===== config.mk =====
export PLATFORM = asap7
export DESIGN_NAME = stopwatch_counter_flat
export DESIGN_NICKNAME = d
export VERILOG_FILES = /design/src/rtl/stopwatch_pkg.sv /design/src/rtl/stopwatch_counter_if.sv /design/src/rtl/bcd_digit_counter.sv /design/src/rtl/stopwatch_counter.sv /design/src/flat_wrapper.sv
export SDC_FILE = /design/constraint.sdc
export NUM_CORES = 1
export LEC_CHECK = 0
export BUFFER_PORTS_ARGS = -buffer_cell BUFx2_ASAP7_75t_R
export CAP_MARGIN = 20
export CELL_PAD_IN_SITES_DETAIL_PLACEMENT = 1
export CELL_PAD_IN_SITES_GLOBAL_PLACEMENT = 2
export CORE_UTILIZATION = 34
export CORNER = TC
export DETAILED_ROUTE_END_ITERATION = 10
export PLACE_DENSITY_LB_ADDON = 0.2
export SKIP_LAST_GASP = 1
export SLEW_MARGIN = 20
export SYNTH_ARGS = -nofsm -noshare
export SYNTH_HDL_FRONTEND = slang
export SYNTH_SLANG_ARGS = --single-unit

===== constraint.sdc =====
# times in ps, capacitances in fF
create_clock -name c -period 420 [get_ports c]
set_clock_uncertainty 15 [all_clocks]
set_input_delay 84 -clock c [delete_from_list [all_inputs] [get_ports c]]
set_output_delay 84 -clock c [all_outputs]
set_load 2 [all_outputs]

===== src/rtl/stopwatch_pkg.sv =====
// Shared definitions for the stopwatch counter: control-state encoding, BCD digit type and
// display limits.
package stopwatch_pkg;

  localparam logic [1:0] ST_CLEAR = 2'b00;
  localparam logic [1:0] ST_RUN   = 2'b01;
  localparam logic [1:0] ST_STOP  = 2'b10;

  typedef logic [3:0] bcd_digit_t;

  localparam int unsigned HUND_MAX = 99;
  localparam int unsigned SEC_MAX  = 59;
  localparam int unsigned MIN_MAX  = 59;

  typedef enum logic [1:0] {ModeClear, ModeRun, ModeStop} mode_e;

  // The unused 2'b11 encoding behaves as STOP.
  function automatic mode_e decode_mode(logic [1:0] st);
    mode_e m;
    case (st)
      ST_CLEAR: m = ModeClear;
      ST_RUN:   m = ModeRun;
      ST_STOP:  m = ModeStop;
      default:  m = ModeStop;
    endcase
    return m;
  endfunction

  function automatic bcd_digit_t hi_digit(int unsigned lim);
    return bcd_digit_t'(lim / 10);
  endfunction

  function automatic bcd_digit_t lo_digit(int unsigned lim);
    return bcd_digit_t'(lim % 10);
  endfunction

endpackage


===== src/rtl/stopwatch_counter_if.sv =====
// Control and display bundle of the stopwatch counter. The lap input exists only when
// LAP_HOLD_EN is defined.
interface stopwatch_counter_if;

  logic [1:0] currentState;
  logic [7:0] hund_bcd;
  logic [7:0] sec_bcd;
  logic [7:0] min_bcd;
  logic       running;
  logic       ovf;
`ifdef LAP_HOLD_EN
  logic       lap;

  modport master (
    output currentState,
    output lap,
    input  hund_bcd,
    input  sec_bcd,
    input  min_bcd,
    input  running,
    input  ovf
  );

  modport slave (
    input  currentState,
    input  lap,
    output hund_bcd,
    output sec_bcd,
    output min_bcd,
    output running,
    output ovf
  );
`else
  modport master (
    output currentState,
    input  hund_bcd,
    input  sec_bcd,
    input  min_bcd,
    input  running,
    input  ovf
  );

  modport slave (
    input  currentState,
    output hund_bcd,
    output sec_bcd,
    output min_bcd,
    output running,
    output ovf
  );
`endif

endinterface


===== src/rtl/bcd_digit_counter.sv =====
// One BCD digit of the time cascade: counts 0..max_digit on enable, wraps and flags carry.
module bcd_digit_counter
  import stopwatch_pkg::*;
(
  input  logic       clk,
  input  logic       rst,
  input  logic       clr,
  input  logic       en,
  input  bcd_digit_t max_digit,
  output bcd_digit_t digit,
  output logic       carry
);

  bcd_digit_t digit_q, digit_d;

  // >= rather than == so a digit can never run past its limit.
  assign carry = en && (digit_q >= max_digit);

  always_comb begin
    digit_d = digit_q;
    if (clr) begin
      digit_d = '0;
    end else if (en) begin
      digit_d = carry ? bcd_digit_t'(0) : digit_q + 4'd1;
    end
  end

  always_ff @(posedge clk) begin
    if (rst) begin
      digit_q <= '0;
    end else begin
      digit_q <= digit_d;
    end
  end

  assign digit = digit_q;

endmodule


===== src/rtl/stopwatch_counter.sv =====
// BCD stopwatch (mm:ss.hh) driven by the timer control state. Define LAP_HOLD_EN to add a lap
// input that freezes the displayed value while the count keeps running.
module stopwatch_counter
  import stopwatch_pkg::*;
#(
  parameter int unsigned CLK_HZ  = 50000000,
  parameter int unsigned TICK_HZ = 100
) (
  input logic                c,
  input logic                r,
  stopwatch_counter_if.slave bus
);

  localparam int unsigned DIV = CLK_HZ / TICK_HZ;
  localparam int unsigned PW  = (DIV > 1) ? $clog2(DIV) : 1;
  localparam logic [PW-1:0] PRESC_LAST = PW'(DIV - 1);

  if (DIV < 2 || (CLK_HZ % TICK_HZ) != 0) begin : g_div_check
    $error("stopwatch_counter: CLK_HZ/TICK_HZ must be an integer >= 2");
  end

  mode_e         mode;
  logic [PW-1:0] presc_q, presc_d;
  logic          tick;
  logic          clr;
  logic          running_q, ovf_q;

  assign mode = decode_mode(bus.currentState);
  assign clr  = (mode == ModeClear);

  // The tick wraps the prescaler and advances the time on the same edge.
  always_comb begin
    presc_d = presc_q;
    tick    = 1'b0;
    unique case (mode)
      ModeClear: presc_d = '0;
      ModeRun: begin
        if (presc_q == PRESC_LAST) begin
          tick    = 1'b1;
          presc_d = '0;
        end else begin
          presc_d = presc_q + 1'b1;
        end
      end
      default: presc_d = presc_q;
    endcase
  end

  bcd_digit_t hund_lo, hund_hi, sec_lo, sec_hi, min_lo, min_hi;
  logic       hund_lo_carry, hund_carry, sec_lo_carry, sec_carry, min_lo_carry, min_carry;

  bcd_digit_counter u_hund_lo (
    .clk       (c),
    .rst       (r),
    .clr       (clr),
    .en        (tick),
    .max_digit (lo_digit(HUND_MAX)),
    .digit     (hund_lo),
    .carry     (hund_lo_carry)
  );

  bcd_digit_counter u_hund_hi (
    .clk       (c),
    .rst       (r),
    .clr       (clr),
    .en        (hund_lo_carry),
    .max_digit (hi_digit(HUND_MAX)),
    .digit     (hund_hi),
    .carry     (hund_carry)
  );

  bcd_digit_counter u_sec_lo (
    .clk       (c),
    .rst       (r),
    .clr       (clr),
    .en        (hund_carry),
    .max_digit (lo_digit(SEC_MAX)),
    .digit     (sec_lo),
    .carry     (sec_lo_carry)
  );

  bcd_digit_counter u_sec_hi (
    .clk       (c),
    .rst       (r),
    .clr       (clr),
    .en        (sec_lo_carry),
    .max_digit (hi_digit(SEC_MAX)),
    .digit     (sec_hi),
    .carry     (sec_carry)
  );

  bcd_digit_counter u_min_lo (
    .clk       (c),
    .rst       (r),
    .clr       (clr),
    .en        (sec_carry),
    .max_digit (lo_digit(MIN_MAX)),
    .digit     (min_lo),
    .carry     (min_lo_carry)
  );

  bcd_digit_counter u_min_hi (
    .clk       (c),
    .rst       (r),
    .clr       (clr),
    .en        (min_lo_carry),
    .max_digit (hi_digit(MIN_MAX)),
    .digit     (min_hi),
    .carry     (min_carry)
  );

  always_ff @(posedge c) begin
    if (r) begin
      presc_q   <= '0;
      running_q <= 1'b0;
      ovf_q     <= 1'b0;
    end else begin
      presc_q   <= presc_d;
      running_q <= (mode == ModeRun);
      ovf_q     <= min_carry;
    end
  end

  logic [23:0] live;
  logic [23:0] shown;

  assign live = {min_hi, min_lo, sec_hi, sec_lo, hund_hi, hund_lo};

`ifdef LAP_HOLD_EN
  logic        frozen_q, frozen_d;
  logic [23:0] snap_q, snap_d;

  // Capture the value on display when lap is first seen high in RUN.
  always_comb begin
    frozen_d = frozen_q;
    snap_d   = snap_q;
    if (clr) begin
      frozen_d = 1'b0;
      snap_d   = '0;
    end else if (!bus.lap) begin
      frozen_d = 1'b0;
    end else if (!frozen_q && mode == ModeRun) begin
      frozen_d = 1'b1;
      snap_d   = live;
    end
  end

  always_ff @(posedge c) begin
    if (r) begin
      frozen_q <= 1'b0;
      snap_q   <= '0;
    end else begin
      frozen_q <= frozen_d;
      snap_q   <= snap_d;
    end
  end

  assign shown = frozen_q ? snap_q : live;
`else
  assign shown = live;
`endif

  assign bus.hund_bcd = shown[7:0];
  assign bus.sec_bcd  = shown[15:8];
  assign bus.min_bcd  = shown[23:16];
  assign bus.running  = running_q;
  assign bus.ovf      = ovf_q;

endmodule


===== src/flat_wrapper.sv =====
// flat-port wrapper written by rule: the top's interface ports become plain ports
module stopwatch_counter_flat import stopwatch_pkg::*;
#(
  parameter int unsigned CLK_HZ  = 50000000,
  parameter int unsigned TICK_HZ = 100
)
  (c, r, bus_currentState, bus_hund_bcd, bus_sec_bcd, bus_min_bcd, bus_running, bus_ovf);
  stopwatch_counter_if bus_i ();
  input logic c;
  input logic r;
  input wire logic [$bits(bus_i.currentState)-1:0] bus_currentState;
  output wire logic [$bits(bus_i.hund_bcd)-1:0] bus_hund_bcd;
  output wire logic [$bits(bus_i.sec_bcd)-1:0] bus_sec_bcd;
  output wire logic [$bits(bus_i.min_bcd)-1:0] bus_min_bcd;
  output wire logic [$bits(bus_i.running)-1:0] bus_running;
  output wire logic [$bits(bus_i.ovf)-1:0] bus_ovf;
  assign bus_i.currentState = bus_currentState;
  assign bus_hund_bcd = bus_i.hund_bcd;
  assign bus_sec_bcd = bus_i.sec_bcd;
  assign bus_min_bcd = bus_i.min_bcd;
  assign bus_running = bus_i.running;
  assign bus_ovf = bus_i.ovf;
  stopwatch_counter #(.CLK_HZ(CLK_HZ), .TICK_HZ(TICK_HZ)) u_core (.c(c), .r(r), .bus(bus_i));
endmodule

* Word-level counts from Yosys, hierarchy flattened
Index checks and enable logic that the tools add are counted.
** Word-level totals
- Register bits after elaboration :: 45
- Bits of input ports :: 4
- Logic and storage cells :: 46
** Operators by class
- Add/subtract/negate cells :: 7
- Magnitude comparators :: 6
- Equality and inequality tests :: 3
- Muxes and demuxes :: 11
- Reduce and logical (&&, ||, !) cells :: 10
** Operators by type and width (count)
- $pmux 19 s2 :: 1
- $add 4x1->4 const B :: 6
- $mux 4 :: 6
- $add 19x1->19 const B :: 1
- $eq 19x19->1 const B :: 1
- $mux 19 :: 1
- $ge 4x4->1 const B :: 4
- $ge 4x3->1 const B :: 2
- $logic_and 1x1->1 :: 6
- $eq 2x1->1 const B :: 2
- $logic_not 2->1 :: 2
- $pmux 2 s2 :: 1
- $mux 1 :: 2
- $reduce_bool 2->1 :: 1
- $reduce_or 2->1 :: 1

* Depth between registers and ports, before layout
Gate-level depths: netlist of the first run.
- Word-level depth :: 11
- Gate-level depth with buffers :: 8
- Depth with buffers taken out :: 5

* Hierarchy
A second synthesis of the first run with hierarchy kept.
** Unflattened totals
- Cells, all modules :: 325
- Area, all modules :: 39.920 µm²
** Modules (own cells, without submodules)
- bcd_digit_counter :: times used 6, cells an instance 30, area an instance 3.689 µm², seq. area each 1.166 µm²
- stopwatch_counter :: times used 1, cells an instance 145, area an instance 17.788 µm², seq. area each 6.124 µm²

* Worst setup path after synthesis of the first run
No wires, ideal clock.
- Kind :: input to register
- Start point :: input port bus_currentState[0]
- End point :: register u_core.u_min_hi.digit_q[1], in the netlist u_core.u_min_hi.digit[1]
- Setup time :: 6.8 ps
- Arrival :: 318.0 ps
- Required time :: 398.2 ps
- Setup slack :: 80.2 ps
- Stages :: 7
- Buffers on the path :: 2
- Cell sequence :: BUFx3 INVx1 OR4x1 BUFx2 OR3x1 OR5x1 OA211x2
** On the way
- Word-level cells in the longest chain between the ends :: 11
- Elaborated cells on any way between the ends :: 14
** RTL lines
- start, declared :: line flat_wrapper.sv:11 : input wire logic [$bits(bus_i.currentState)-1:0] bus_currentState;
- $eq 2x1->1 / $logic_not 2->1 (equally long branches) :: line stopwatch_pkg.sv:20 : case (st)
- $pmux 2 s2 (*) :: line stopwatch_pkg.sv:20
- $eq 2x1->1 :: line stopwatch_counter.sv:35 : unique case (mode)
- $mux 1 :: line stopwatch_counter.sv:35
- $logic_and 1x1->1 (6 in series) :: line bcd_digit_counter.sv:17 : assign carry = en && (digit_q >= max_digit);
- $mux 4 :: line bcd_digit_counter.sv:24 : digit_d = carry ? bcd_digit_t'(0) : digit_q + 4'd1;
- end signal, assigned :: line bcd_digit_counter.sv:32 : digit_q <= digit_d;
- end, declared :: line bcd_digit_counter.sv:14 : bcd_digit_t digit_q, digit_d;
Every way passes the cells marked *; elsewhere a longest branch is shown, timed or not.
A chain may end at the register's enable or synchronous reset.

* Worst setup path after layout of the first run
- Start point :: register u_core.presc_q[1]
- End point :: register u_core.u_hund_hi.digit_q[1], in the netlist u_core.u_hund_hi.digit[1]
** On the way
- Word-level cells in the longest chain between the ends :: 6
** RTL lines
- start, declared :: line stopwatch_counter.sv:23 : logic [PW-1:0] presc_q, presc_d;
- start signal, assigned :: line stopwatch_counter.sv:118 : presc_q <= presc_d;
- $eq 19x19->1 (*) :: line stopwatch_counter.sv:38 : if (presc_q == PRESC_LAST) begin
- $mux 1 (*) :: line stopwatch_counter.sv:38
- $mux 1 (*) :: line stopwatch_counter.sv:35
- $logic_and 1x1->1 (*) :: line bcd_digit_counter.sv:17
- $logic_and 1x1->1 :: line bcd_digit_counter.sv:17
- $mux 4 :: line bcd_digit_counter.sv:24
- end signal, assigned :: line bcd_digit_counter.sv:32
- end, declared :: line bcd_digit_counter.sv:14
Marked as above.

==> metrics.cfg, run 1 <==
[logic_synthesis]
synth_top_area_share_pct=32.4
syn_area_sq_um=40.6
yosys_warnings=1
synth_area_leader_cell=DFFHQNx1
syn_area_per_cell_sq_um=0.123
ys_seq_area_share_pct=32.4
ys_ff_latch=45
synth_area_leaders=DFFHQNx1 32%, OR4x1 5.8%, OA21x2 5.5%, INVx1 5.5%, AO31x2 5.2%
synthCells=330
synth_fp_nets=334
synth_cell_types=28

[route]
wl_m2_microns=390
m3_length_microns=448
routed.top_layer=M5
finalWirelength_microns=898
routed_via_density=7.07
num_vias=3075
wl_per_cell_microns=2.06
initialDrtViolationCount=45
drt_first_pass_iters=3
drc=0
routed-wl-m4_microns=39
ant_nets=0

[die]
pin_count=30
fp-row-count=40
die_x_microns=12.9
dieArea_sq_um=167
die_h_microns=12.9
initial_core_util_pct=34.6
core_area_sq_um=117

[sta]
clock.fmax_mhz=2800
tns_ps=0
slew_viol_final=0
hold_violations=0
rsz0062_at_grt=no
finalCriticalPeriod_ps=357
relSlewSlack_pct=69.4
finalWorstSetupSlack_ps=63.2
fin_crit_sh_pct=84.9
worst_pin_slew_ps=97.8
final-setup-viol-count=0

[global_routing]
grt_pass1_vias=2941
grt_util_all_layers_pct=6.70
grt_max_degree=24
grt-ovfl-total=0
grt_pass1_wl_mm=1.44

[final_layout]
nets=358
fin_area_sq_um=45.0
area_growth_pct=10.9
layoutNonFillerInstCount=435
final_common_cell=INVx1
antenna-diode-count=0
drive_above_1_share_pct=30.7
final_cell_mix=51 x INVx1, 45 x DFFHQNx1, 29 x BUFx2

[clock_network]
cts_tree=done
cts_max_level=2
path_clk_slew_ps=26
cts_sinks=45
holdBufCountCts=0
clockRootBuffer=BUFx4
cts_resized=0
clk_latency_ps=58
cts_buffer_depth=2
numCtsBuffers=5
post-cts-setup-buffers=0

[placement]
hpwl_microns=680
gp_congestion=0.534
place_inst=427
io_buffers=29
placed_cell_area_sq_um=44.0
post-place-ws_ps=60.9

[pwr]
seq_power_share_pct=57.1
p_switching_uw=51.2
clkPwrFrac_pct=37.7
combPwrFrac_pct=5.2
p_leak_nw=40.0
power.density_nw_per_um2=4940
sw_frac_of_total_pct=23.0
internal_power_uw=171
ir_drop_mv=2.52
power_uw=222

[setup_path]
start_kind=flip-flop
critical_path_class=flip-flop to flip-flop
required_ps=453
cp_max_fo=10
cp.arrival_ps=389
crit_path_end_kind=flip-flop

[status]
status=finished clean

[flow_run]
maxCapViolCount=0

[min_path]
min-delay-path-class=primary input to flip-flop

[path summary, 6_finish.rpt]
| check | start | to | slack [ps] | cells past startpoint |
|---|---|---|---|---|
| setup reg to reg | u_core.presc_q[1]$_SDFFE_PP0P_ | u_core.u_hund_hi.digit[1]$_SDFFE_PP0P_ | 63 | 5 |
| hold reg to reg | u_core.u_sec_hi.digit[2]$_SDFFE_PP0P_ | u_core.u_sec_hi.digit[2]$_SDFFE_PP0P_ | 58 | 2 |
| setup / recovery | u_core.presc_q[1]$_SDFFE_PP0P_ | u_core.u_hund_hi.digit[1]$_SDFFE_PP0P_ | 63 | 5 |
| hold / removal | r | u_core.presc_q[6]$_SDFFE_PP0P_ | 41 | 2 |
[cells in the mapped netlist (all sizes together)]
cell    instances
INV            51
DFFHQN         45
OR3            24
OR4            23
AND3           22
OA21           22
BUF            17
AND2           16
AND4           16
AO21           14
NOR2           10
OR5            10
AO31            9
AND5            7
AOI21           7
NAND2           7
OA31            7
OA211           5
NOR3            4
OR2             4
OAI21           3
XNOR2           3
AO221           2
NAND3           1
XOR2            1
[worst max-delay path, cell delays in order (launching register included)]
cell and delay [ps]:
DFFHQNx1 77, OR5x1 72, INVx1 32, AND4x1 69, AND5x1 52, OA31x2 28
[sequential cells by signal, indices dropped and copies added, names as in the netlist]
signal                  flops
u_core.u_min_hi.digit       4
u_core.u_hund_lo.digit      4
u_core.presc_q             19
u_core.u_sec_hi.digit       4
u_core.bus.running          1
u_core.bus.ovf              1
u_core.u_min_lo.digit       4
u_core.u_hund_hi.digit      4
u_core.u_sec_lo.digit       4
[per-stage QoR]
stage	hold WS, ps	util, %
after floorplan	59.5	-
after global placement	59.2	37.6
after detailed placement	59.9	37.6
after CTS	40.9	38.4
after global routing	41.6	38.4
final	41.4	38.4
[kinds of logic (layout without fill, tap and decap cells)]
| family | after synthesis | count (layout) | share of synthesized area, % |
|---|---|---|---|
| XOR/XNOR | 4 | 4 | 1.58 |
| AO/OA/AOI/OAI | 69 | 69 | 22.5 |
| flip-flops | 45 | 45 | 32.4 |
| buffers and inverters | 68 | 93 | 8.95 |
| AND/OR/NAND/NOR | 144 | 144 | 34.6 |
[power groups by stage]
stage / clock network [mW] / logic, mW / registers, mW
6_report: 0.0837 / 0.0116 / 0.127
5_1_grt: 0.0880 / 0.0123 / 0.127
4_1_cts: 0.0855 / 0.0117 / 0.127
3_5_place_dp: 0 / 0.0117 / 0.132
3_3_place_gp: 0 / 0.0117 / 0.132
2_1_floorplan: 0 / 0.0105 / 0.132
[layer usage]
| metal | vias up | track usage [%] |
|---|---|---|
| M4 | 30 | 1.44 |
| M1 | 1243 | - |
| M5 | 0 | 1.66 |
| M2 | 1702 | 15.4 |
| M3 | 100 | 13.9 |
| M7 | - | 0 |
| M6 | 0 | 0 |
[layout make-up]
cell class,instances,area (sq um)
fill,716,72.2
timing repair buffer,34,2.55
tap,80,2.33
multi-input combinational,217,23.8
clock buffer,8,0.948
sequential,45,13.1
inverter,51,2.23
Power figures use the tool's default switching activity.
==> inputs of run 2 (changes only) <==
Clock period 420 ps to 300 ps, I/O delays scaled along.
==> run 2 against run 1 <==
  * Sequential power increased by 39%
  * Critical path depth rose by 1
  * Power grew 38%
  * Core utilization increased by 4.4 points
  * Count of clock-buffer cells in the layout fell by 2
  * Critical path type unchanged
  * Largest power group unchanged
  * Highest routed layer unchanged
==> metrics.cfg, run 2 (synthesized netlist as in run 1, its figures left out) <==
[status]
status=finished clean

[placement]
place_inst=476
hpwl_microns=761
gp_congestion=0.561
io_buffers=29

[clock_network]
numCtsBuffers=5
path_clk_slew_ps=27
holdBufCountCts=0
cts_tree=done
cts_buffer_depth=2
clockRootBuffer=BUFx4
clk_latency_ps=61
cts_max_level=2
cts_sinks=45

[die]
core_area_sq_um=117
initial_core_util_pct=34.6
die_h_microns=12.9
dieArea_sq_um=167
pin_count=30
die_x_microns=12.9
fp-row-count=40

[route]
initialDrtViolationCount=55
drc=0
routed_via_density=6.75
ant_nets=0
finalWirelength_microns=972
num_vias=3294
wl_per_cell_microns=1.99
drt_first_pass_iters=4

[global_routing]
grt_max_degree=15
grt_pass1_vias=3217
grt_util_all_layers_pct=7.22
grtUsagem3_pct=15.3
busiest_layer=M2
grt_util_m4_pct=1.95
grt_pass1_wl_mm=1.54
grt-ovfl-total=0
gr-usage-m2_pct=15.9

[flow_run]
maxCapViolCount=0

[sta]
worst_pin_slew_ps=51.4
slew_viol_final=0
clock.fmax_mhz=3380
final-setup-viol-count=0
rsz0062_at_grt=yes
hold_violations=0
tns_ps=0
finalCriticalPeriod_ps=296
fin_crit_sh_pct=98.5
relSlewSlack_pct=83.9

[setup_path]
cp_slowest_cell=OR5x1
start_kind=flip-flop
critical_path_class=flip-flop to flip-flop
path_cells=OR5x1 > INVx2 > AND4x1 > BUFx6f > AND5x1 > OA31x2
max_stage_delay_ps=63
cp.arrival_ps=329
crit_path_end_kind=flip-flop
cp_max_fo=10
required_ps=334

[pwr]
ir_drop_mv=3.74
p_leak_nw=51.3
power.density_nw_per_um2=6140

[min_path]
min-delay-path-class=primary input to flip-flop

[final_layout]
area_growth_pct=23.5
fill_cells=771
antenna-diode-count=0
final_common_cell=BUFx3
drive_above_1_share_pct=40.4
top_register=u_core.presc_q
largest_register_ffs=19
layoutNonFillerInstCount=488
nets=411
final_cell_mix=52 x BUFx3, 49 x INVx1, 45 x DFFHQNx1

## run 2: cell count changes in the layout (fill, tap and decap cells not counted)
cell / previous run / this run
INVx3: 0 / 2
BUFx4f: 2 / 0
BUFx3: 5 / 52
AND5x2: 0 / 1
BUFx6f: 0 / 6
INVx1: 51 / 49
INVx2: 0 / 2
AND5x1: 7 / 6
## run 2: layout make-up
type                            instances  area, sq um  share of cell area, %
Clock buffer                            6        0.714                   1.43
Clock inverter                          2        0.146                  0.291
Inverter                               51         2.26                   4.51
Multi-Input combinational cell        217         24.0                   47.9
Sequential cell                        45         13.1                   26.2
Tap cell                               80         2.33                   4.66
Timing Repair Buffer                   87         7.54                   15.0
## run 2: final timing paths
| path | startpoint | end | slack [ps] | cells after the start |
|---|---|---|---|---|
| worst max-delay path | u_core.presc_q[4]$_SDFFE_PP0P_ | u_core.u_hund_hi.digit[2]$_SDFFE_PP0P_ | 4 | 6 |
| worst max register to register | u_core.presc_q[4]$_SDFFE_PP0P_ | u_core.u_hund_hi.digit[2]$_SDFFE_PP0P_ | 4 | 6 |
| worst min-delay path | r | u_core.presc_q[6]$_SDFFE_PP0P_ | 25 | 3 |
| worst min register to register | u_core.u_sec_hi.digit[2]$_SDFFE_PP0P_ | u_core.u_sec_hi.digit[2]$_SDFFE_PP0P_ | 59 | 2 |
## run 2: routing by layer
metal | vias to the layer above | wire [microns] | part of all wire [%]
M3 | 113 | 498 | 51
M5 | 0 | 21 | 2.2
M4 | 26 | 51 | 5.2
M6 | 0 | 0 | 0
M2 | 1806 | 400 | 41
M1 | 1349 | - | -
M7 | - | 0 | 0
## run 2: power breakdown
part           internal (mW)  switching [mW]
registers              0.177        0.000393
clock network         0.0470          0.0634
logic                0.00858          0.0113
## run 2: critical path, delay by kind of cell (launching register included)
kind / cells / cell delay, ps
compound gates: 1 / 28
buf+inv: 2 / 39
flops: 1 / 58
simple gates: 3 / 142
## run 2: what timing repair did
item,4_1_cts,5_1_grt
pin swaps,2,5
setup endpoints to repair,9,10
resized for setup,0,1
setup buffers,0,4
## run 2: through the flow
| stage | worst slack (ps) | hold WS [ps] | util (%) | total power [mW] | cell area [sq um] |
|---|---|---|---|---|---|
| CTS | 0.961 | 22.7 | 42.3 | 0.310 | 49.6 |
| detailed placement | -2.11 | 58.3 | 41.6 | 0.205 | 48.7 |
| finish | 4.36 | 24.6 | 42.7 | 0.308 | 50.1 |
| global placement | 2.12 | 59.2 | 41.6 | 0.205 | 48.7 |
| global route | -4.74 | 22.1 | 42.7 | 0.316 | 50.1 |
| floorplan | -15.1 | 59.5 | - | 0.200 | 40.7 |
==> inputs of run 3 (changes only) <==
Settings changed: CORE_ASPECT_RATIO set to 0.7.
==> run 3 against run 2 <==
  * The run now ends with setup timing unresolved
  * Core utilization up 1.2 points
  * Power down 2.8%
  * Die area up 0.42%
  * Global-route usage up 0.15 points
  * Via count up 4.8%
  * Worst hold slack better by 0.70 ps
  * Flip-flop and latch count unchanged
  * Critical path type unchanged
  * Sequential share of layout area down 0.45 points
  * First-iteration DRC count up 76%
  * Cell area up 1.7%
  * Combinational power up 3%
  * Largest power group unchanged
  * Sequential power about the same
==> metrics.cfg, run 3 (synthesized netlist as in run 1, its figures left out) <==
[status]
status=finished, violations left
violations=setup timing

[setup_path]
cp_slowest_cell=OR5x1
cp_max_fo=5
required_ps=344
cp.arrival_ps=348
start_kind=flip-flop
path_common_cell=OR5x1
cp_top_family=simple AND/OR/NAND/NOR gates
path_cells=OR5x1 > BUFx3 > BUFx6f > OR5x1 > OR4x1 > AND3x1
worst-path-buf-inv=2
crit_path_end_kind=flip-flop
max_stage_delay_ps=68
critical_path_class=flip-flop to flip-flop

[min_path]
min-delay-path-class=primary input to flip-flop

[clock_network]
clockRootBuffer=BUFx4
cts_sinks=45
numCtsBuffers=5
cts_max_level=2
clk_latency_ps=59
cts_buffer_depth=2
cts_tree=done
path_clk_slew_ps=27

[placement]
io_buffers=29
gp_congestion=0.568
placed_cell_area_sq_um=48.4
post-place-ws_ps=-10.4
hpwl_microns=792

[final_layout]
final_cell_mix=66 x BUFx3, 49 x INVx1, 45 x DFFHQNx1
post-route-util_pct=44.0
largest_register_ffs=19
area_growth_pct=25.7
fill_cells=765
final_common_cell=BUFx3
drive_above_1_share_pct=43.1
nets=423
top_register=u_core.presc_q
fin_area_sq_um=51.0
antenna-diode-count=0

[pwr]
ir_drop_mv=2.05
power.density_nw_per_um2=5870
p_leak_nw=53.6
power_uw=299

[route]
finalWirelength_mm=1.02
drt_first_pass_iters=4
m3_length_microns=417
num_vias=3452
drc=0
wl_per_cell_microns=2.10
initialDrtViolationCount=97
wl_m2_microns=529
ant_nets=0
routed-wl-m4_microns=59
routed_via_density=7.10

[die]
core_area_sq_um=116
die_h_microns=11.1
initial_core_util_pct=35.0
die_x_microns=15.1
fp-row-count=33
pin_count=30
dieArea_sq_um=168

[global_routing]
grt_pass1_vias=3109
grt_util_all_layers_pct=7.37
grt_pass1_wl_mm=1.58
grt-ovfl-total=0
grt_max_degree=14

[sta]
fin_crit_sh_pct=101
finalWorstSetupSlack_ps=-4.15
finalCriticalPeriod_ps=304
slew_viol_final=0
relSlewSlack_pct=84.0
worst_pin_slew_ps=51.1
clock.fmax_mhz=3290
final-setup-viol-count=14
rsz0062_at_grt=yes
hold_violations=0
hold_ws_ps=25.3

[flow_run]
maxCapViolCount=0

[run 3: layout make-up]
| class | instances | area (sq um) | area share, % |
|---|---|---|---|
| clock buffer | 7 | 0.700 | 1.37 |
| clock inverter | 1 | 0.0729 | 0.143 |
| inverter | 51 | 2.26 | 4.43 |
| multi-input combinational | 217 | 24.4 | 47.9 |
| sequential | 45 | 13.1 | 25.7 |
| tap | 66 | 1.92 | 3.78 |
| timing repair buffer | 99 | 8.47 | 16.6 |
[run 3: path summary, 6_finish.rpt]
kind	startpoint	end	slack, ps	depth (start not counted)
setup / recovery	u_core.presc_q[3]$_SDFFE_PP0P_	u_core.u_hund_lo.digit[2]$_SDFFE_PP0P_	-4	6
hold / removal	r	u_core.presc_q[2]$_SDFFE_PP0P_	25	3
setup reg to reg	u_core.presc_q[3]$_SDFFE_PP0P_	u_core.u_hund_lo.digit[2]$_SDFFE_PP0P_	-4	6
hold reg to reg	u_core.u_sec_hi.digit[2]$_SDFFE_PP0P_	u_core.u_sec_hi.digit[2]$_SDFFE_PP0P_	57	2
[run 3: where the power goes]
group / switching (mW) / leakage [nW] / total (mW) / internal (mW)
combinational: 0.0115 / 42.9 / 0.0204 / 0.00889
clock: 0.0603 / 0.878 / 0.101 / 0.0411
sequential: 0.000396 / 9.85 / 0.177 / 0.177
[run 3: metrics by stage]
stage | setup TNS [ps] | instances
finish | -25.4 | 486
global route | -104 | 486
CTS | -22.3 | 478
detailed placement | -66.1 | 466
global placement | -25.9 | 466
floorplan | -133 | 330
[run 3: worst min-delay path, stage by stage]
cell     delay [ps]
BUFx2            15
BUFx3            27
AOI21x1          11
[run 3: metal layers]
| layer | part of all wire (%) | vias up | global-route usage [%] |
|---|---|---|---|
| M6 | 0 | 0 | 0 |
| M2 | 52 | 1931 | 20.7 |
| M4 | 5.8 | 22 | 1.95 |
| M5 | 1.6 | 0 | 1.28 |
| M7 | 0 | - | 0 |
| M1 | - | 1373 | - |
| M3 | 41 | 126 | 12.1 |
[run 3: what timing repair did]
item	CTS	global route
hold buffers	0	0
setup endpoints to repair	21	32
endpoints found under the hold margin	0	0
setup buffers	4	8
pin swaps	4	20
gates resized for setup	3	6
